[src/rtl/fetch_sequencer_if.sv]
// Fetch-side bus bundle: instruction-memory request/response channel and the
// instruction handshake toward decode.
interface fetch_sequencer_if #(
   parameter int ADDR_W = 16
);
   logic              mem_req_valid;
   logic              mem_req_ready;
   logic [ADDR_W-1:0] mem_addr;
   logic              mem_rsp_valid;
   logic [15:0]       mem_rsp_data;

   logic              inst_valid;
   logic              inst_ready;
   logic [15:0]       inst_data;
   logic [ADDR_W-1:0] inst_pc;

   // master = fetch sequencer; slave = memory + decode side
   modport master (
      output mem_req_valid, mem_addr, inst_valid, inst_data, inst_pc,
      input  mem_req_ready, mem_rsp_valid, mem_rsp_data, inst_ready
   );

   modport slave (
      input  mem_req_valid, mem_addr, inst_valid, inst_data, inst_pc,
      output mem_req_ready, mem_rsp_valid, mem_rsp_data, inst_ready
   );
endinterface

[src/rtl/fetch_sequencer.sv]
// Instruction-fetch controller: owns the PC, issues one memory read per instruction
// and hands the captured word to decode. Define FETCH_PERF_CNT_EN to add perf counters.
module fetch_sequencer #(
   parameter int                ADDR_W   = 16,
   parameter logic [ADDR_W-1:0] RESET_PC = '0,
   parameter int unsigned       PC_STEP  = 2
) (
   input  logic              clk,
   input  logic              reset,
   fetch_sequencer_if.master bus,
   input  logic              redirect_valid,
   input  logic [ADDR_W-1:0] redirect_pc,
   input  logic              halt,
   output logic              busy
`ifdef FETCH_PERF_CNT_EN
   ,
   output logic [31:0]       fetch_count,
   output logic [31:0]       stall_count
`endif
);

   typedef enum logic [2:0] {
      IDLE,
      REQ,
      WAIT,
      HOLD,
      DRAIN
   } state_t;

   state_t            state, state_nxt;
   logic [ADDR_W-1:0] pc, pc_nxt;
   logic              req_valid_q;
   logic              inst_valid_q;
   logic              busy_q;
   logic [15:0]       inst_data_q;
   logic [ADDR_W-1:0] inst_pc_q;
   logic              capture;
   logic              req_fire;

   // req_valid_q is low in the REQ state only for the first cycle after reset,
   // so that cycle is a REQ entry point where halt is still honoured.
   assign req_fire = req_valid_q && bus.mem_req_ready;

   // NOTE: every variable assigned in always_comb gets a default first, so no
   // path through the case statements can infer a latch.
   always_comb begin
      state_nxt = state;
      pc_nxt    = pc;
      capture   = 1'b0;

      case (state)
         IDLE: if (!halt) state_nxt = REQ;
         REQ: begin
            if (req_fire)                state_nxt = WAIT;
            else if (!req_valid_q && halt) state_nxt = IDLE;
         end
         WAIT: begin
            if (bus.mem_rsp_valid) begin
               state_nxt = HOLD;
               capture   = 1'b1;
            end
         end
         HOLD: begin
            if (bus.inst_ready) begin
               pc_nxt    = pc + ADDR_W'(PC_STEP);
               state_nxt = halt ? IDLE : REQ;
            end
         end
         DRAIN: if (bus.mem_rsp_valid) state_nxt = halt ? IDLE : REQ;
         default: state_nxt = REQ;
      endcase

      // Redirect overrides everything above; an issued request is never
      // abandoned, its response is drained instead.
      if (redirect_valid) begin
         pc_nxt  = redirect_pc;
         capture = 1'b0;
         case (state)
            IDLE, REQ: state_nxt = req_fire ? DRAIN : (halt ? IDLE : REQ);
            WAIT:      state_nxt = bus.mem_rsp_valid ? REQ : DRAIN;
            HOLD:      state_nxt = halt ? IDLE : REQ;
            default:   ;
         endcase
      end
   end

   // NOTE: state and outputs are sequential, so they use non-blocking
   // assignments; blocking here would race with other clocked readers.
   always_ff @(posedge clk) begin
      if (!reset) begin
         state        <= REQ;
         pc           <= RESET_PC;
         req_valid_q  <= 1'b0;
         inst_valid_q <= 1'b0;
         busy_q       <= 1'b0;
         inst_data_q  <= '0;
         inst_pc_q    <= '0;
      end else begin
         state        <= state_nxt;
         pc           <= pc_nxt;
         req_valid_q  <= (state_nxt == REQ);
         inst_valid_q <= (state_nxt == HOLD);
         busy_q       <= (state_nxt != IDLE);
         if (capture) begin
            inst_data_q <= bus.mem_rsp_data;
            inst_pc_q   <= pc;
         end
      end
   end

   assign bus.mem_req_valid = req_valid_q;
   assign bus.mem_addr      = pc;
   assign bus.inst_valid    = inst_valid_q;
   assign bus.inst_data     = inst_data_q;
   assign bus.inst_pc       = inst_pc_q;
   assign busy              = busy_q;

`ifdef FETCH_PERF_CNT_EN
   logic [31:0] fetch_q;
   logic [31:0] stall_q;

   always_ff @(posedge clk) begin
      if (!reset) begin
         fetch_q <= '0;
         stall_q <= '0;
      end else begin
         if (inst_valid_q && bus.inst_ready && !redirect_valid)
            fetch_q <= fetch_q + 32'd1;
         if ((req_valid_q && !bus.mem_req_ready) || (inst_valid_q && !bus.inst_ready))
            stall_q <= stall_q + 32'd1;
      end
   end

   assign fetch_count = fetch_q;
   assign stall_count = stall_q;
`endif

endmodule

[src/flat_wrapper.sv]
// flat-port wrapper written by rule: the top's interface ports become plain ports
module fetch_sequencer_flat 
#(
   parameter int                ADDR_W   = 16,
   parameter logic [ADDR_W-1:0] RESET_PC = '0,
   parameter int unsigned       PC_STEP  = 2
)
  (clk, reset, redirect_valid, redirect_pc, halt, busy, bus_mem_req_valid, bus_mem_addr, bus_inst_valid, bus_inst_data, bus_inst_pc, bus_mem_req_ready, bus_mem_rsp_valid, bus_mem_rsp_data, bus_inst_ready);
  fetch_sequencer_if #(.ADDR_W(ADDR_W)) bus_i ();
  input  logic clk;
  input  logic reset;
  input  logic redirect_valid;
  input  logic [ADDR_W-1:0] redirect_pc;
  input  logic halt;
  output logic busy;
  output wire logic [$bits(bus_i.mem_req_valid)-1:0] bus_mem_req_valid;
  output wire logic [$bits(bus_i.mem_addr)-1:0] bus_mem_addr;
  output wire logic [$bits(bus_i.inst_valid)-1:0] bus_inst_valid;
  output wire logic [$bits(bus_i.inst_data)-1:0] bus_inst_data;
  output wire logic [$bits(bus_i.inst_pc)-1:0] bus_inst_pc;
  input wire logic [$bits(bus_i.mem_req_ready)-1:0] bus_mem_req_ready;
  input wire logic [$bits(bus_i.mem_rsp_valid)-1:0] bus_mem_rsp_valid;
  input wire logic [$bits(bus_i.mem_rsp_data)-1:0] bus_mem_rsp_data;
  input wire logic [$bits(bus_i.inst_ready)-1:0] bus_inst_ready;
  assign bus_mem_req_valid = bus_i.mem_req_valid;
  assign bus_mem_addr = bus_i.mem_addr;
  assign bus_inst_valid = bus_i.inst_valid;
  assign bus_inst_data = bus_i.inst_data;
  assign bus_inst_pc = bus_i.inst_pc;
  assign bus_i.mem_req_ready = bus_mem_req_ready;
  assign bus_i.mem_rsp_valid = bus_mem_rsp_valid;
  assign bus_i.mem_rsp_data = bus_mem_rsp_data;
  assign bus_i.inst_ready = bus_inst_ready;
  fetch_sequencer #(.ADDR_W(ADDR_W), .RESET_PC(RESET_PC), .PC_STEP(PC_STEP)) u_core (.clk(clk), .reset(reset), .bus(bus_i), .redirect_valid(redirect_valid), .redirect_pc(redirect_pc), .halt(halt), .busy(busy));
endmodule
[config.mk]
export PLATFORM = asap7
export DESIGN_NAME = fetch_sequencer_flat
export DESIGN_NICKNAME = d
export VERILOG_FILES = /design/src/rtl/fetch_sequencer_if.sv /design/src/rtl/fetch_sequencer.sv /design/src/flat_wrapper.sv
export SDC_FILE = /design/constraint.sdc
export NUM_CORES = 1
export LEC_CHECK = 0
export ABC_AREA = 1
export BUFFER_PORTS_ARGS = -buffer_cell BUFx2_ASAP7_75t_R
export CORE_MARGIN = 0.75
export CORE_UTILIZATION = 45
export CORNER = BC
export CTS_CLUSTER_SIZE = 16
export DETAILED_ROUTE_END_ITERATION = 10
export GPL_TIMING_DRIVEN = 0
export PLACE_DENSITY = 0.74
export SLEW_MARGIN = 20
export SYNTH_ARGS = -nofsm -noshare
export SYNTH_HDL_FRONTEND = slang
export SYNTH_SLANG_ARGS = --single-unit
[constraint.sdc]
# times in ps, capacitances in fF
create_clock -name clk -period 150 [get_ports clk]
set_input_delay 30 -clock clk [delete_from_list [all_inputs] [get_ports clk]]
set_output_delay 30 -clock clk [all_outputs]
set_load 10 [all_outputs]
[asap7_excerpts/config.mk]
# Excerpt of asap7/config.mk
# A value set with ?= is a default, which the design's own settings replace.
export DONT_USE_CELLS          = *x1p*_ASAP7* *xp*_ASAP7*
export DONT_USE_CELLS          += SDF* ICG*
export IO_PLACER_H             ?= M4
export IO_PLACER_V             ?= M5
export MIN_ROUTING_LAYER       ?= M2
export MIN_CLK_ROUTING_LAYER   ?= M4
export MAX_ROUTING_LAYER       ?= M7
[asap7_excerpts/tech.lef]
# Excerpt of asap7/lef/asap7_tech_1x_201209.lef
LAYER M1
  TYPE ROUTING ;
  DIRECTION VERTICAL ;
  PITCH 0.036 ;
  WIDTH 0.018 ;
END M1
LAYER M2
  TYPE ROUTING ;
  DIRECTION HORIZONTAL ;
  WIDTH 0.018 ;
  PITCH 0.045 0.036 ;
END M2
LAYER M3
  TYPE ROUTING ;
  DIRECTION VERTICAL ;
  PITCH 0.036 ;
  WIDTH 0.018 ;
END M3
LAYER M4
  TYPE ROUTING ;
  DIRECTION HORIZONTAL ;
  PITCH 0.048 ;
  WIDTH 0.024 ;
END M4
LAYER M5
  TYPE ROUTING ;
  DIRECTION VERTICAL ;
  PITCH 0.048 ;
  WIDTH 0.024 ;
END M5
LAYER M6
  TYPE ROUTING ;
  DIRECTION HORIZONTAL ;
  PITCH 0.064 ;
  WIDTH 0.032 ;
END M6
LAYER M7
  TYPE ROUTING ;
  DIRECTION VERTICAL ;
  PITCH 0.064 ;
  WIDTH 0.032 ;
  TYPE ROUTING ;
  DIRECTION VERTICAL ;
END M7
# Excerpt of asap7/lef/asap7sc7p5t_28_R_1x_220121a.lef
SITE asap7sc7p5t
  CLASS CORE ;
  SIZE 0.054 BY 0.270 ;
END asap7sc7p5t
[asap7_excerpts/setRC.tcl]
# Excerpt of asap7/setRC.tcl
# kohm/um and fF/um, for estimates until the routed wires are extracted.
set_layer_rc -layer M2 -resistance 4.62311E-02 -capacitance 1.84542E-01
set_layer_rc -layer M3 -resistance 3.63251E-02 -capacitance 1.53955E-01
set_layer_rc -layer M4 -resistance 2.03083E-02 -capacitance 1.89434E-01
set_layer_rc -layer M5 -resistance 1.93005E-02 -capacitance 1.71593E-01
set_layer_rc -layer M6 -resistance 1.18619E-02 -capacitance 1.76146E-01
set_layer_rc -layer M7 -resistance 1.25311E-02 -capacitance 1.47030E-01
set_wire_rc -signal -resistance 3.23151E-02 -capacitance 1.73323E-01
set_wire_rc -clock -resistance 5.13971E-02 -capacitance 1.44549E-01
[asap7_excerpts/cells.lib]
/* Excerpt of the cell library that the flow read, with its values unchanged. It holds, for a
   selection of cell families, the type with the most instances after synthesis of run 1. It also
   covers part of the worst setup path after synthesis of run 1. Some of that path's arcs have their
   delay table, in full. Further tables are examples, with their first few index points only. Units
   and nominal conditions, the same in each file, are given once. Other cells, attributes and tables
   are omitted. */
/* asap7/lib/NLDM/asap7sc7p5t_INVBUF_RVT_FF_nldm_220122.lib.gz */
library (asap7sc7p5t_INVBUF_RVT_FF_nldm_211120) {
  delay_model : table_lookup;
  capacitive_load_unit (1,ff);
  leakage_power_unit : "1pW";
  time_unit : "1ps";
  voltage_unit : "1V";
  input_threshold_pct_fall : 50;
  input_threshold_pct_rise : 50;
  nom_temperature : 0;
  nom_voltage : 0.77;
  output_threshold_pct_fall : 50;
  output_threshold_pct_rise : 50;
  slew_lower_threshold_pct_fall : 10;
  slew_lower_threshold_pct_rise : 10;
  slew_upper_threshold_pct_fall : 90;
  slew_upper_threshold_pct_rise : 90;
  operating_conditions (PVT_0P77V_0C) {
    process : 1;
    temperature : 0;
    voltage : 0.77;
  }
  lu_table_template (delay_template_7x7_x1) {
    variable_1 : input_net_transition;
    variable_2 : total_output_net_capacitance;
  }
  cell (INVx1_ASAP7_75t_R) {
    area : 0.04374;
    leakage_power () {
      value : 32.6162;
    }
    pin (Y) {
      direction : output;
      function : "!A";
      max_capacitance : 46.08;
    }
    pin (A) {
      direction : input;
      capacitance : 0.683716;
      rise_capacitance : 0.683678;
      fall_capacitance : 0.683716;
    }
  }
  cell (INVx2_ASAP7_75t_R) {
    area : 0.05832;
    pin (Y) {
      direction : output;
      function : "!A";
      max_capacitance : 92.16;
      timing () {
        related_pin : "A";
        timing_sense : negative_unate;
        timing_type : combinational;
        cell_fall (delay_template_7x7_x1) {
          index_1 ("5, 10, 20, 40, 80, 160, 320");
          index_2 ("1.44, 2.88, 5.76, 11.52, 23.04, 46.08, 92.16");
          values ( \
            "4.47426, 6.20442, 9.5891, 16.3103, 29.6125, 56.3383, 109.688", \
            "5.5889, 7.70026, 11.1566, 17.8942, 31.1912, 57.9566, 111.218", \
            "7.02784, 9.84565, 14.151, 21.0103, 34.3626, 60.9401, 114.352", \
            "8.81972, 12.6278, 18.3764, 26.9845, 40.8532, 67.3162, 120.692", \
            "10.8972, 15.9492, 23.5895, 35.3561, 52.8341, 80.2448, 133.61", \
            "13.0908, 19.7824, 30.0078, 45.5245, 69.041, 104.484, 160.105", \
            "14.6247, 23.7224, 37.5652, 58.4144, 90.0868, 136.842, 207.862" \
          );
        }
      }
    }
    pin (A) {
      direction : input;
      capacitance : 1.32045;
      rise_capacitance : 1.31949;
      fall_capacitance : 1.32045;
    }
  }
}
/* asap7/lib/NLDM/asap7sc7p5t_OA_RVT_FF_nldm_211120.lib.gz */
library (asap7sc7p5t_OA_RVT_FF_nldm_211120) {
  cell (OA211x2_ASAP7_75t_R) {
    area : 0.11664;
    leakage_power () {
      value : 109.87;
    }
    pin (Y) {
      direction : output;
      function : "(A1 * B * C) + (A2 * B * C)";
      max_capacitance : 92.16;
    }
    pin (A1) {
      direction : input;
      capacitance : 0.541166;
      rise_capacitance : 0.536639;
      fall_capacitance : 0.541166;
    }
    pin (A2) {
      direction : input;
      capacitance : 0.570419;
      rise_capacitance : 0.570067;
      fall_capacitance : 0.570419;
    }
    pin (B) {
      direction : input;
      capacitance : 0.437017;
      rise_capacitance : 0.437017;
      fall_capacitance : 0.430291;
    }
    pin (C) {
      direction : input;
      capacitance : 0.447261;
      rise_capacitance : 0.447261;
      fall_capacitance : 0.439142;
    }
  }
}
/* asap7/lib/NLDM/asap7sc7p5t_SIMPLE_RVT_FF_nldm_211120.lib.gz */
library (asap7sc7p5t_SIMPLE_RVT_FF_nldm_250407) {
  lu_table_template (delay_template_7x7) {
    variable_1 : input_net_transition;
    variable_2 : total_output_net_capacitance;
  }
  power_lut_template (power_template_7x7) {
    variable_1 : input_transition_time;
    variable_2 : total_output_net_capacitance;
  }
  cell (NAND2x1_ASAP7_75t_R) {
    area : 0.08748;
    cell_leakage_power : 73.0228;
    leakage_power () {
      value : 73.0228;
    }
    pin (Y) {
      direction : output;
      function : "(!A) + (!B)";
      max_capacitance : 46.08;
      internal_power () {
        related_pin : "B";
        rise_power (power_template_7x7) {
          index_1 ("5, 10, 20");
          index_2 ("0.72, 1.44");
          values ( \
            "0.258992, 0.283162", \
            "0.236216, 0.257186", \
            "0.228164, 0.240709" \
          );
        }
      }
    }
    pin (A) {
      direction : input;
      capacitance : 1.07898;
      rise_capacitance : 1.07898;
      fall_capacitance : 1.04531;
    }
    pin (B) {
      direction : input;
      capacitance : 1.08055;
      rise_capacitance : 1.07894;
      fall_capacitance : 1.08055;
    }
  }
  cell (NAND3x1_ASAP7_75t_R) {
    area : 0.16038;
    pin (Y) {
      direction : output;
      function : "(!A) + (!B) + (!C)";
      max_capacitance : 46.08;
      timing () {
        related_pin : "C";
        timing_sense : negative_unate;
        timing_type : combinational;
        cell_rise (delay_template_7x7) {
          index_1 ("5, 10, 20, 40, 80, 160, 320");
          index_2 ("0.72, 1.44, 2.88, 5.76, 11.52, 23.04, 46.08");
          values ( \
            "10.8829, 12.9302, 16.903, 24.6576, 39.9629, 70.4308, 131.238", \
            "12.5021, 14.5585, 18.5541, 26.3416, 41.675, 72.1383, 132.94", \
            "15.8824, 17.9823, 21.9882, 29.7872, 45.1398, 75.6338, 136.461", \
            "21.3146, 23.981, 28.7165, 36.8085, 52.1741, 82.6925, 143.536", \
            "29.3303, 32.8168, 38.9206, 49.321, 66.3438, 96.8911, 157.764", \
            "41.6878, 46.1812, 53.8823, 67.5979, 89.7058, 125.17, 186.273", \
            "61.5529, 67.1252, 77.2317, 94.8229, 123.673, 170.141, 242.451" \
          );
        }
      }
    }
    pin (A) {
      direction : input;
      capacitance : 1.42068;
      rise_capacitance : 1.41627;
      fall_capacitance : 1.42068;
    }
    pin (B) {
      direction : input;
      capacitance : 1.38196;
      rise_capacitance : 1.38196;
      fall_capacitance : 1.33708;
    }
    pin (C) {
      direction : input;
      capacitance : 1.33341;
      rise_capacitance : 1.33341;
      fall_capacitance : 1.28371;
    }
  }
}
/* asap7/lib/NLDM/asap7sc7p5t_SEQ_RVT_FF_nldm_220123.lib */
library (asap7sc7p5t_SEQ_RVT_FF_nldm_220123) {
  power_lut_template (passive_power_template_7x1) {
    variable_1 : input_transition_time;
  }
  cell (DFFHQNx1_ASAP7_75t_R) {
    area : 0.2916;
    leakage_power () {
      value : 150.698;
    }
    pin (QN) {
      direction : output;
      function : "IQN";
      max_capacitance : 46.08;
    }
    pin (CLK) {
      direction : input;
      capacitance : 0.52201;
      rise_capacitance : 0.517449;
      fall_capacitance : 0.52201;
      internal_power () {
        when : "(!D * !QN)";
        fall_power (passive_power_template_7x1) {
          index_1 ("5, 10, 20");
          values ( \
            "0.729938, 0.724046, 0.718802" \
          );
        }
      }
    }
    pin (D) {
      direction : input;
      capacitance : 0.62135;
      rise_capacitance : 0.62135;
      fall_capacitance : 0.619256;
    }
    ff (IQN,IQNN) {
      clocked_on : "CLK";
      next_state : "!D";
    }
  }
}
# Word level (Yosys, flattened, before mapping)
# Index checks and enable logic that the tools add are counted.
# classes
addsub	1
n_eq_ne	6
mux	18
reduce_logical	9
# ops
op	n
$mux W16	3
$mux W3	9
$add A16 B2 Y16 const B	1
$pmux W3 S5	1
$eq A3 B2 Y1 const B	3
$pmux W3 S3	1
$eq A3 B1 Y1 const B	2
$mux W1	4
$reduce_bool A2 Y1	2
$eq A3 B3 Y1 const B	1
$logic_not A3 Y1	1
$reduce_bool A3 Y1	1
$logic_and A1 B1 Y1	2
$reduce_and A2 Y1	1
$reduce_or A2 Y1	1
$logic_not A1 Y1	1
# word_totals
reg_bits	54
input_bits	39
out_inout_bits	51
word_cells	41

# Logic depth before layout (Yosys ltp)
# Gate-level depths: netlist of run 1.
# logic_depth
ltp_word	8
mapped_depth	8
depth_no_buf	8

# Worst setup path before layout of run 1
# No wires, ideal clock.
# synth_timing
kind	register -> register
start	register u_core.pc[5], in the netlist u_core.bus.mem_addr[5]
end	register u_core.pc[14], in the netlist u_core.bus.mem_addr[14]
setup_time_ps	11.4
t_arrival_ps	171.9
required_ps	138.6
setup_slack_ps	-33.3
path_stages_with_launch	7
path_buffers	0
period_less_slack_ps	183.3
cell_sequence	DFFHQNx1 > INVx2 > NAND3x1 > NOR3x2 > NAND3x1 > XOR2x1 > AOI21x1
# synth_between
elab_chain_len	4
# synth_lines
item	line_no	rtl
start, declared	fetch_sequencer.sv:31	logic [ADDR_W-1:0] pc, pc_nxt;
start signal, assigned	fetch_sequencer.sv:100	pc <= pc_nxt;
$add A16 B2 Y16	fetch_sequencer.sv:65	pc_nxt = pc + ADDR_W'(PC_STEP);
$mux W16	fetch_sequencer.sv:64	if (bus.inst_ready) begin
$mux W16	fetch_sequencer.sv:51	case (state)
$mux W16	fetch_sequencer.sv:75	if (redirect_valid) begin
# Every way passes these cells. The select of a mux whose other input is x is not followed.
# A chain may end at the register's enable or synchronous reset.

# Final worst setup path of run 1
# layout_timing
start	register u_core.state[1]
end	register u_core.inst_pc_q[2], in the netlist u_core.bus.inst_pc[2]
# layout_between
elab_chain_len	3
# layout_lines
item	line_no	rtl
start, declared	fetch_sequencer.sv:30	state_t state, state_nxt;
start signal, assigned	fetch_sequencer.sv:99	state <= state_nxt;
$eq A3 B2 Y1	fetch_sequencer.sv:51	
$mux W1	fetch_sequencer.sv:51	
$mux W1	fetch_sequencer.sv:75	
end signal, assigned	fetch_sequencer.sv:106	inst_pc_q <= pc;
end, declared	fetch_sequencer.sv:36	logic [ADDR_W-1:0] inst_pc_q;
# Every way passes these cells.

# The excerpt's cells in the synthesized netlist of run 1
# synth_cells_by_type
cell_type	n	area_um2
INVx1	74	3.237
NAND2x1	56	4.899
DFFHQNx1	54	15.746
OA211x2	34	3.966
NAND3x1	5	0.802
INVx2	3	0.175
types not in the excerpt (25)	109	12.437
total	335	41.261

# Cell delays on the worst setup path before layout of run 1
# No wires, ideal clock.
# synth_launch
kind	register -> register
launch_clk_at_ps	0.0
# synth_arcs
cell_type	pins	edge_in_out	input_transition_ps	fanout	output_load_fF	arc_delay_ps	out_arrival_ps
DFFHQNx1	CLK to QN	rise to rise	0.0	4	4.53	46.2	46.2
INVx2	A to Y	rise to fall	35.1	3	11.85	25.9	72.1
NAND3x1	C to Y	fall to rise	35.1	2	4.00	30.2	102.3
NOR3x2	A to Y	rise to fall	38.0	5	6.01	21.4	123.7
NAND3x1	A to Y	fall to rise	26.6	2	3.12	20.8	144.5
XOR2x1	A to Y	rise to rise	29.8	1	1.09	19.4	163.8
AOI21x1	A2 to Y	rise to fall	20.8	1	0.62	8.1	171.9
# synth_path_end
t_arrival_ps	171.9
required_ps	138.6
setup_slack_ps	-33.3

==> metrics.md, run 1 <==
| Metric | Value |
|---|---|
| Status | `finished with violations` |
| Failing checks | `setup timing` |
| Pwr/cell area | `18900 nW/µm²` |
| Mapped Avg Cell Area | `0.123 µm²` |
| Post-DR vias/cell | `approximately 6.0` |
| Min cycle time layout | `around 180 ps` |
| Leakage power | `between 50 and 60 nW` |
| H-tree depth | `2` |
| # nets final | `between 500 and 600` |
| CP startpoint kind | `register` |
| Layout area overhead | `55.7%` |
| Drc violations | `0` |
| Via Count | `around 3500` |
| IO Pins | `90` |
| Most frequent cell on the critical path | `BUFx6f` |
| Register area share after synthesis | `between 30% and 40%` |
| Antenna Nets Post-Route | `0` |
| Drt pass-1 iters | `3` |
| Avg WL per Cell | `1.68 µm` |
| Initial Utilization | `between 40% and 50%` |
| Worst Path Required | `roughly 180 ps` |
| Final Setup Violations | `64` |
| CTS buffer count | `5` |
| Part of the cycle the worst path needs | `119%` |
| First-pass GRT wire length | `~1500 µm` |
| Std cell rows | `35` |
| Max-slew violations | `0` |
| Die width | `roughly 11 µm` |
| ANT cells | `0` |
| Hold Path Class | `in -> reg` |
| CP arrival | `approximately 210 ps` |
| Crit-path max FO | `5` |
| Chip Height | `about 11 µm` |
| Number of cells on the critical path | `8` |
| Core area | `between 90 and 100 µm²` |
| Crit end category | `register` |
| Worst R2R End | `u_core.bus.inst_pc[2]` |
| GRT Util Overall | `under 10%` |
| FF-to-FF path depth | `8` |
| Max_cap viols | `0` |
| Cell Area, Synth | `between 40 and 50 µm²` |
| CP delay by family, top | `flip-flops` |
| Layout Utilization | `between 70% and 80%` |
| GRT overflow | `0` |
| Port Buffer Count | `89` |
| DR iter-0 viols | `46` |
| CTS Sinks | `54` |
| WHS Path Cells | `3` |
| Vias in the first global route | `3339` |
| R2r setup slk | `-28 ps` |
| Crit-path max cell delay | `between 50 and 60 ps` |
| Root buffer cell | `BUFx2` |
| CTS tree | `built` |
| Die area | `around 120 µm²` |
| Post-Route WL | `~980 µm` |
| Slew Limit Headroom | `about four fifths` |
| Syn Nets | `around 370` |
| Fmax achieved | `roughly 5.6 GHz` |
| Buf/Inv on CP | `3` |
| Cells after synthesis | `335` |
| Worst skew pair latency | `roughly 44 ps` |
| CP max-delay cell | `DFFHQNx1` |
| Actual slew at the worst max-slew pin | `around 58 ps` |
| YS warnings | `1` |
| Synth cell types | `31` |
| Final hold viol count | `0` |
| Clock-pin slew on the worst setup and hold paths | `between 30 and 40 ps` |
| Final WS setup | `-28.4 ps` |
| Final Skew | `roughly 4.7 ps` |
| Largest net degree at the start of global routing | `17` |
| Pwr Total | `between 0.001 and 0.0015 W` |
| Peak supply drop | `between 5 and 6 mV` |
| Share of layout cells above drive strength 1 | `around 60%` |
| R2r startpoint | `u_core.state[1]` |
| CTS max path bufs | `2` |
| Post-DP HPWL | `around 640 µm` |
| Hold_sp | `redirect_pc[1]` |
| WHS Endpoint | `u_core.bus.mem_addr[1]` |
| Synth Register Bits | `between 50 and 60` |
| CP cell instances | `INVx4 > AND3x4 > NAND2x2 > NOR2x2 > BUFx6f > BUFx6f > NAND2x1 > OA211x2` |
| RSZ-0062 raised after global routing | `true` |
| Gpl congestion | `between 0.5 and 0.6` |
| Setup TNS Final | `-1313 ps` |
| Setup CP Type | `reg -> reg` |
power breakdown:
part / internal [W] / leakage (nW) / switching, W
Combinational: 0.000148 / 40.1 / 0.000163
Clock: 0.000148 / 0.766 / 0.000182
Sequential: 0.000559 / 9.23 / 0.0000141
Yosys cell counts:
cell type  count  area (µm²)
INVx1         74        3.24
NOR2x1        12        1.05
NOR3x2         1       0.292
AOI22x1        5       0.729
NAND3x1        5       0.802
BUFx3          4       0.350
INVx4          1      0.0875
AND2x2         8       0.700
XOR2x1         1       0.175
AND3x1         4       0.350
XOR2x2         3       0.481
INVx2          3       0.175
BUFx2          8       0.583
AOI221x1       1       0.204
BUFx4f         1       0.117
AO21x1        10       0.875
OA21x2         6       0.612
AND2x4         1       0.146
DFFHQNx1      54        15.7
NOR3x1         2       0.321
OR3x1          1      0.0875
NAND2x1       56        4.90
AND3x2         1       0.102
AND3x4         1       0.204
NAND2x2        1       0.146
NOR2x2         3       0.437
OAI21x1       10        1.17
OR4x1          1       0.102
OA211x2       34        3.97
AOI21x1       20        2.33
BUFx12f        3       0.787
timing repair:
action,CTS,global route
endpoints found under the setup margin,99,99
hold buffers,12,0
setup buffers,55,12
resized for setup,123,74
cloned,4,0
hold endpoints to repair,12,0
pin swaps,19,6
worst min-delay path: cells and delay by family:
kind | cells | cell delay (ps)
and+or+nand+nor | 1 | 7
buffers and inverters | 1 | 11
AOI/OAI and AO/OA | 1 | 10
layout make-up:
cell class / count / area (µm²)
Fill cell: 401 / 26.1
Multi-Input combinational cell: 188 / 21.6
Timing Repair Buffer: 171 / 17.7
Sequential cell: 54 / 15.9
Inverter: 78 / 4.07
Tap cell: 70 / 2.04
Buffer: 16 / 1.97
Clock buffer: 7 / 0.875
Clock inverter: 1 / 0.0729
worst max-delay path by stage:
stage	endpoint	start
2_1_floorplan	u_core.bus.inst_pc[13]	u_core.state[2]
3_3_place_gp	u_core.bus.inst_pc[13]	u_core.state[2]
3_5_place_dp	u_core.bus.inst_pc[13]	u_core.state[2]
4_1_cts	u_core.bus.inst_pc[2]	u_core.state[1]
5_1_grt	u_core.bus.inst_data[4]	u_core.state[1]
6_report	u_core.bus.inst_pc[2]	u_core.state[1]
cells in the final DEF, fill, tap and decap left out, types with 12 or more instances in the layout:
cell type	Yosys	layout
BUFx6f	0	46
INVx2	3	14
BUFx3	4	66
OA211x2	34	34
INVx1	74	53
AOI21x1	20	20
NAND2x1	56	45
NAND2x2	1	12
BUFx2	8	64
DFFHQNx1	54	44
logic make-up (layout without fill, tap and decap cells):
logic type      count (synthesis)  after routing  share of synthesized area [%]
compound gates                 86             86                           24.0
simple gates                   97             98                           23.4
xor+xnor                        4              4                           1.59
buf+inv                        94            273                           12.9
flops                          54             54                           38.2
flip-flops by register name, summed over array words and instances, names as in the netlist:
| signal | cells |
|---|---|
| u_core.bus.mem_addr | 16 |
| u_core.bus.inst_data | 16 |
| u_core.state | 3 |
| u_core.busy | 1 |
| u_core.bus.inst_pc | 16 |
| u_core.bus.inst_valid | 1 |
| u_core.bus.mem_req_valid | 1 |
metrics by stage:
stage	cells	setup slack (ps)	hold slack, ps	instance area, µm²
6_report	585	-28.4	2.56	64.2
4_1_cts	573	-26.2	2.03	60.9
3_5_place_dp	494	-36.2	46.0	50.4
2_1_floorplan	335	-24.4	32.7	41.9
5_1_grt	585	-33.1	1.29	64.2
3_3_place_gp	494	-34.9	45.6	50.4
per-layer routing:
| layer | vias up | GRT usage [%] | wire [µm] |
|---|---|---|---|
| M1 | 1409 | - | - |
| M2 | 1839 | 21.7 | 369 |
| M3 | 192 | 19.6 | 488 |
| M4 | 47 | 2.63 | 91 |
| M5 | 0 | 2.36 | 32 |
| M6 | 0 | 0 | 0 |
| M7 | - | 0 | 0 |
Power figures use the tool's default switching activity.
==> run 2: changes to the inputs <==
--- a/config.mk
+++ b/config.mk
@@ -7,13 +7,14 @@
 export LEC_CHECK = 0
 export ABC_AREA = 1
 export BUFFER_PORTS_ARGS = -buffer_cell BUFx2_ASAP7_75t_R
+export CAP_MARGIN = 20
 export CORE_MARGIN = 0.75
 export CORE_UTILIZATION = 45
 export CORNER = BC
 export CTS_CLUSTER_SIZE = 16
 export DETAILED_ROUTE_END_ITERATION = 10
 export GPL_TIMING_DRIVEN = 0
-export PLACE_DENSITY = 0.74
+export PLACE_DENSITY_LB_ADDON = 0.3
 export SLEW_MARGIN = 20
 export SYNTH_ARGS = -nofsm -noshare
 export SYNTH_HDL_FRONTEND = slang
==> constraint.sdc (replaced) <==
# times in ps, capacitances in fF
create_clock -name clk -period 150 [get_ports clk]
set_input_delay 30 -clock clk [delete_from_list [all_inputs] [get_ports clk]]
set_output_delay 30 -clock clk [all_outputs]
set_load 1 [all_outputs]
==> run 2 against run 1 <==
  * The run still ends with setup timing unresolved
  * Hold slack better by 0.93 ps
  * Sequential power about the same
  * Power fell by 14%
  * Sequential share of layout area increased by 1.6 points
  * First-iteration DRC count increased by 24%
  * Global-route usage shrank 0.53 points
  * Sequential cell count unchanged
  * Non-clock buffer count down 10
  * Clock-buffer cell count is 1 lower
  * Design area down 6.4%
  * Utilization down 4.6 points
  * Largest power group unchanged
==> metrics.md, run 2 (same netlist as run 1, synthesis figures left out) <==
| Metric | Value |
|---|---|
| GRT Util Overall | `9.02% (-0.53 points)` |
| Part of the cycle the worst path needs | `118% (-0.54 points)` |
| Max_cap viols | `0 (unchanged)` |
| Drt pass-1 iters | `4 (+1)` |
| Initial Utilization | `45.7% (unchanged)` |
| CP max-delay cell | `DFFHQNx1` |
| Hold Path Class | `in -> reg` |
| Worst skew pair latency | `43 ps (about the same)` |
| Layout area overhead | `45.7%` |
| Hold slack | `3.49 ps (+0.931 ps)` |
| Root buffer cell | `BUFx2` |
| DR iter-0 viols | `57 (+24%)` |
| Failing checks | `setup timing` |
| Commonest cells after routing, fill and taps aside | `BUFx2, BUFx3, INVx1, DFFHQNx1, NAND2x1` |
| DR WL M3 | `450 µm (-7.8%)` |
| Std cell rows | `35 (unchanged)` |
| Gpl congestion | `0.518 (-3.0%)` |
| Buf/Inv on CP | `3 (unchanged)` |
| Leakage power | `44.2 nW (-12%)` |
| Actual slew at the worst max-slew pin | `57.1 ps (-0.674 ps)` |
| CP arrival | `212 ps (about the same)` |
| Commonest non-fill, non-tap cell in the layout | `BUFx2` |
| CTS max path bufs | `2 (unchanged)` |
| Status | `finished with violations` |
| CP delay by family, top | `simple AND/OR/NAND/NOR gates` |
| Post-route M2 wirelength | `333 µm (-9.8%)` |
| Share of layout cells above drive strength 1 | `58.5% (-1.1 points)` |
| Final WS setup | `-27.6 ps (+0.806 ps)` |
| Die width | `11.1 µm (unchanged)` |
| M4 routed WL | `81 µm (-11%)` |
| CP startpoint kind | `register` |
| H-tree depth | `2 (unchanged)` |
| CTS Sinks | `54 (unchanged)` |
| Pwr/cell area | `17400 nW/µm² (-7.8%)` |
| GRT overflow | `0 (unchanged)` |
| CP cell instances | `INVx4 > AND3x4 > NAND2x2 > NOR2x2 > BUFx6f > BUFx12f > NAND2x2 > OA211x2` |
| Final Setup Violations | `57 (-11%)` |
| Antenna Nets Post-Route | `0 (unchanged)` |
| Crit-path max FO | `5 (unchanged)` |
| Post-DP HPWL | `639 µm (-0.19%)` |
| Via Count | `3373 (-3.3%)` |
| CTS buffer count | `5 (unchanged)` |
| Peak supply drop | `5.24 mV (-5.3%)` |
| Layout Utilization | `66.5% (-4.6 points)` |
| RSZ-0062 raised after global routing | `true` |
| Drc violations | `0 (unchanged)` |
| Avg WL per Cell | `1.56 µm (-6.7%)` |
| Die area | `123 µm² (unchanged)` |
| First-pass GRT wire length | `1450 µm (-5.4%)` |
| ANT cells | `0 (unchanged)` |
| Fmax achieved | `5.63 GHz (+0.45%)` |
| Crit end category | `register` |
| Largest net degree at the start of global routing | `17 (unchanged)` |
| Post-DR vias/cell | `5.88 (-1.4%)` |
| Min cycle time layout | `178 ps (-0.806 ps)` |
| Max-slew violations | `0 (unchanged)` |
| CTS tree | `built` |
| Most frequent cell on the critical path | `NAND2x2` |
| Clock-pin slew on the worst setup and hold paths | `36 ps (about the same)` |
| Final hold viol count | `0 (unchanged)` |
| Worst Path Required | `184 ps (about the same)` |
| Chip Height | `11.1 µm (unchanged)` |
| Core area | `90.3 µm² (unchanged)` |
| Port Buffer Count | `89 (unchanged)` |
| IO Pins | `90 (unchanged)` |
| Crit-path max cell delay | `51 ps (about the same)` |
| Setup CP Type | `reg -> reg` |
| Slew Limit Headroom | `82.2% (+0.21 points)` |
| Post-Route WL | `897 µm (-8.5%)` |
| Vias in the first global route | `3370 (+0.93%)` |
| # nets final | `542 (-2.0%)` |
| Final Skew | `4.04 ps (-0.616 ps)` |
run 2: path summary, 6_finish.rpt:
path                            startpoint                        to  slack [ps]  cells past startpoint
setup reg to reg           u_core.state[1]     u_core.bus.inst_pc[5]         -28                      8
hold / removal              redirect_pc[1]    u_core.bus.mem_addr[1]           3                      3
setup / recovery           u_core.state[1]     u_core.bus.inst_pc[5]         -28                      8
hold reg to reg   u_core.bus.inst_data[11]  u_core.bus.inst_data[11]          53                      2
run 2: cell type report:
cell class | count | area (µm²)
multi-input combinational | 187 | 22.0
clock inverter | 2 | 0.146
sequential | 54 | 15.8
tap | 70 | 2.04
timing repair buffer | 162 | 14.0
inverter | 78 | 3.76
buffer | 15 | 1.79
clock buffer | 6 | 0.481
fill | 487 | 30.2
run 2: worst register-to-register path, stage delays in order, from the launching register on:
cell and delay (ps):
DFFHQNx1 51, INVx4 8, AND3x4 19, NAND2x2 11
NOR2x2 16, BUFx6f 19, BUFx12f 16, NAND2x2 9
OA211x2 19
run 2: where the power goes:
group	switching, W	internal, W	total [W]
sequential	0.0000131	0.000559	0.000572
combinational	0.000110	0.000116	0.000227
clock	0.000179	0.0000701	0.000249
run 2: stage by stage:
stage | cell area, µm² | TNS, ps | std cells | setup WS, ps | total power (W)
final | 60.1 | -1206 | 574 | -27.6 | 0.00105
after detailed placement | 50.2 | -1416 | 494 | -37.0 | 0.000752
after global placement | 50.2 | -1381 | 494 | -35.4 | 0.000750
after CTS | 57.6 | -1118 | 562 | -24.8 | 0.00104
after global routing | 60.1 | -1543 | 574 | -33.2 | 0.00108
after floorplan | 41.6 | -901 | 335 | -24.3 | 0.000700
run 2: metal layers:
| metal | part of all wire (%) | vias to the layer above | global-route usage (%) |
|---|---|---|---|
| M2 | 37 | 1737 | 19.4 |
| M3 | 50 | 197 | 19.1 |
| M6 | 0 | 0 | 0 |
| M7 | 0 | - | 0 |
| M1 | - | 1386 | - |
| M4 | 9.0 | 53 | 2.73 |
| M5 | 3.6 | 0 | 2.46 |
run 2: timing repair:
item | CTS | global route
gates resized for setup | 44 | 30
setup buffers | 46 | 14
pin swaps | 11 | 14
hold buffers | 12 | 0
setup endpoints to repair | 64 | 68
hold endpoints to repair | 12 | 0
gates cloned | 2 | 1
==> run 3: changes to the inputs <==
--- a/config.mk
+++ b/config.mk
@@ -11,6 +11,7 @@
 export CORE_MARGIN = 0.75
 export CORE_UTILIZATION = 45
 export CORNER = BC
+export CTS_BUF_LIST = BUFx8_ASAP7_75t_R
 export CTS_CLUSTER_SIZE = 16
 export DETAILED_ROUTE_END_ITERATION = 10
 export GPL_TIMING_DRIVEN = 0
==> run 3 against run 2 <==
  * The run still ends with setup timing unresolved
  * Sequential cell count unchanged
  * Maximum frequency up 3.3%
  * Die area unchanged
  * Global-route usage down 0.27 points
  * Design area down 3.9%
  * Cell count down 4.5%
  * Critical endpoint is now u_core.bus.inst_pc[6]
==> metrics.md, run 3 (same netlist as run 1, synthesis figures left out) <==
| Metric | Value |
|---|---|
| Status | `finished with violations` |
| Failing checks | `setup timing` |
| Gpl congestion | `0.518 (unchanged)` |
| Placed cell count | `494 (unchanged)` |
| Fillers | `510 (+4.7%)` |
| Std cell rows | `35 (unchanged)` |
| Leakage power | `42.0 nW (-5.0%)` |
| CP cell instances | `INVx4 > AND3x4 > NAND2x2 > NOR2x2 > BUFx6f > BUFx12f > NAND2x2 > OA211x2` |
| Root buffer cell | `BUFx8` |
| CP delay by family, top | `simple AND/OR/NAND/NOR gates` |
| Crit end category | `register` |
| Worst Path Required | `180 ps (-4 ps)` |
| DR iter-0 viols | `63 (+11%)` |
| Worst skew pair latency | `38 ps (-6 ps)` |
| RSZ-0062 raised after global routing | `true` |
| Post-DR vias/cell | `5.98 (+1.7%)` |
| Drc violations | `0 (unchanged)` |
| Hold Path Class | `in -> reg` |
| CP max-delay cell | `DFFHQNx1` |
| Crit-path max cell delay | `47 ps (-4 ps)` |
| Peak supply drop | `6.63 mV (+27%)` |
| CTS buffer count | `5 (unchanged)` |
| Post-route M2 wirelength | `327 µm (-1.8%)` |
| Core area | `90.3 µm² (unchanged)` |
| Die area | `123 µm² (unchanged)` |
| Commonest cells after routing, fill and taps aside | `BUFx2, INVx1, DFFHQNx1, BUFx3, NAND2x1` |
| CTS tree | `built` |
| Fmax achieved | `5.82 GHz (+3.3%)` |
| Max-slew violations | `0 (unchanged)` |
| Drt pass-1 iters | `4 (unchanged)` |
| GRT Util Overall | `8.76% (-0.27 points)` |
| Final Setup Violations | `55 (-3.5%)` |
| GRT overflow | `0 (unchanged)` |
| Min cycle time layout | `172 ps (-5.75 ps)` |
| Via Count | `3276 (-2.9%)` |
| Actual slew at the worst max-slew pin | `59.0 ps (+1.97 ps)` |
| Avg WL per Cell | `1.59 µm (+2.1%)` |
| H-tree depth | `2 (unchanged)` |
| DR WL M3 | `436 µm (-3.1%)` |
| Largest net degree at the start of global routing | `17 (unchanged)` |
| Pwr/cell area | `19900 nW/µm² (+14%)` |
| Hold_buf cts | `0 (-12)` |
| CP arrival | `202 ps (-10 ps)` |
| Part of the cycle the worst path needs | `115% (-3.8 points)` |
| # nets final | `516 (-4.8%)` |
| Post-Route WL | `874 µm (-2.6%)` |
| Share of layout cells above drive strength 1 | `54.4% (-4.1 points)` |
| Slew Limit Headroom | `81.6% (-0.61 points)` |
| Layout Utilization | `63.9% (-2.6 points)` |
| Final hold viol count | `0 (unchanged)` |
| Post-DP HPWL | `639 µm (unchanged)` |
| First-pass GRT wire length | `1390 µm (-3.5%)` |
| CTS Sinks | `54 (unchanged)` |
| Initial Utilization | `45.7% (unchanged)` |
| Non-filler cells, final | `548 (-4.5%)` |
| Vias in the first global route | `3202 (-5.0%)` |
| Final WS setup | `-21.9 ps (+5.75 ps)` |
| Post-Place Setup Slack | `-37.0 ps (unchanged)` |
| Die width | `11.1 µm (unchanged)` |
| Crit-path max FO | `5 (unchanged)` |
| Layout area overhead | `39.9%` |
| ANT cells | `0 (unchanged)` |
| Port Buffer Count | `89 (unchanged)` |
| Commonest non-fill, non-tap cell in the layout | `BUFx2` |
| Final Skew | `2.14 ps (-1.90 ps)` |
| Max_cap viols | `0 (unchanged)` |
| IO Pins | `90 (unchanged)` |
| M4 routed WL | `78 µm (-3.7%)` |
| Most frequent cell on the critical path | `NAND2x2` |
| CTS max path bufs | `2 (unchanged)` |
| Buf/Inv on CP | `3 (unchanged)` |
| Antenna Nets Post-Route | `0 (unchanged)` |
| CP startpoint kind | `register` |
| Setup CP Type | `reg -> reg` |
| Clock-pin slew on the worst setup and hold paths | `15 ps (-21 ps)` |
| Chip Height | `11.1 µm (unchanged)` |
-- run 3: path summary, 6_finish.rpt --
| kind | from | endpoint | slack (ps) | cells past startpoint |
|---|---|---|---|---|
| worst max-delay path | u_core.state[1] | u_core.bus.inst_pc[6] | -22 | 8 |
| worst max register to register | u_core.state[1] | u_core.bus.inst_pc[6] | -22 | 8 |
| worst min-delay path | redirect_pc[8] | u_core.bus.mem_addr[8] | 5 | 3 |
| worst min register to register | u_core.bus.inst_data[10] | u_core.bus.inst_data[10] | 52 | 2 |
-- run 3: worst reg2reg max path: stages (launching register included) --
cell and delay (ps):
DFFHQNx1 47, INVx4 8, AND3x4 21, NAND2x2 11
NOR2x2 16, BUFx6f 18, BUFx12f 15, NAND2x2 9
OA211x2 19
-- run 3: final cells by class --
class	count	area, µm²	share of cell area [%]
well taps	70	2.04	3.54
repair buffers	136	11.5	20.0
multi-input cells	187	21.6	37.4
clock buffers	6	1.05	1.82
flip-flops and latches	54	15.9	27.5
inverters	78	3.67	6.36
plain buffers	15	1.82	3.16
clock inverters	2	0.146	0.253
-- run 3: what timing repair did --
action,4_1_cts,5_1_grt
setup endpoints to repair,57,64
resized for setup,43,11
gates cloned,3,0
pin swaps,18,7
setup buffers,33,12
hold endpoints to repair,0,0
-- run 3: metal layers --
metal | part of all wire (%) | global-route usage [%]
M2 | 37 | 19.2
M3 | 50 | 18.1
M4 | 8.9 | 2.73
M5 | 3.5 | 2.53
M6 | 0 | 0
M7 | 0 | 0
-- run 3: stage by stage --
stage	area [µm²]	TNS (ps)	hold WS, ps	power, W
floorplan	41.6	-901	32.7	0.000700
global placement	50.2	-1381	45.6	0.000750
detailed placement	50.2	-1416	45.9	0.000752
CTS	56.4	-799	4.10	0.00115
global route	57.7	-1158	3.54	0.00118
finish	57.7	-897	4.55	0.00115
-- run 3: power by group --
part	total (W)	internal (W)	switching, W
combinational	0.000203	0.000100	0.000103
clock	0.000372	0.000189	0.000184
sequential	0.000574	0.000561	0.0000137
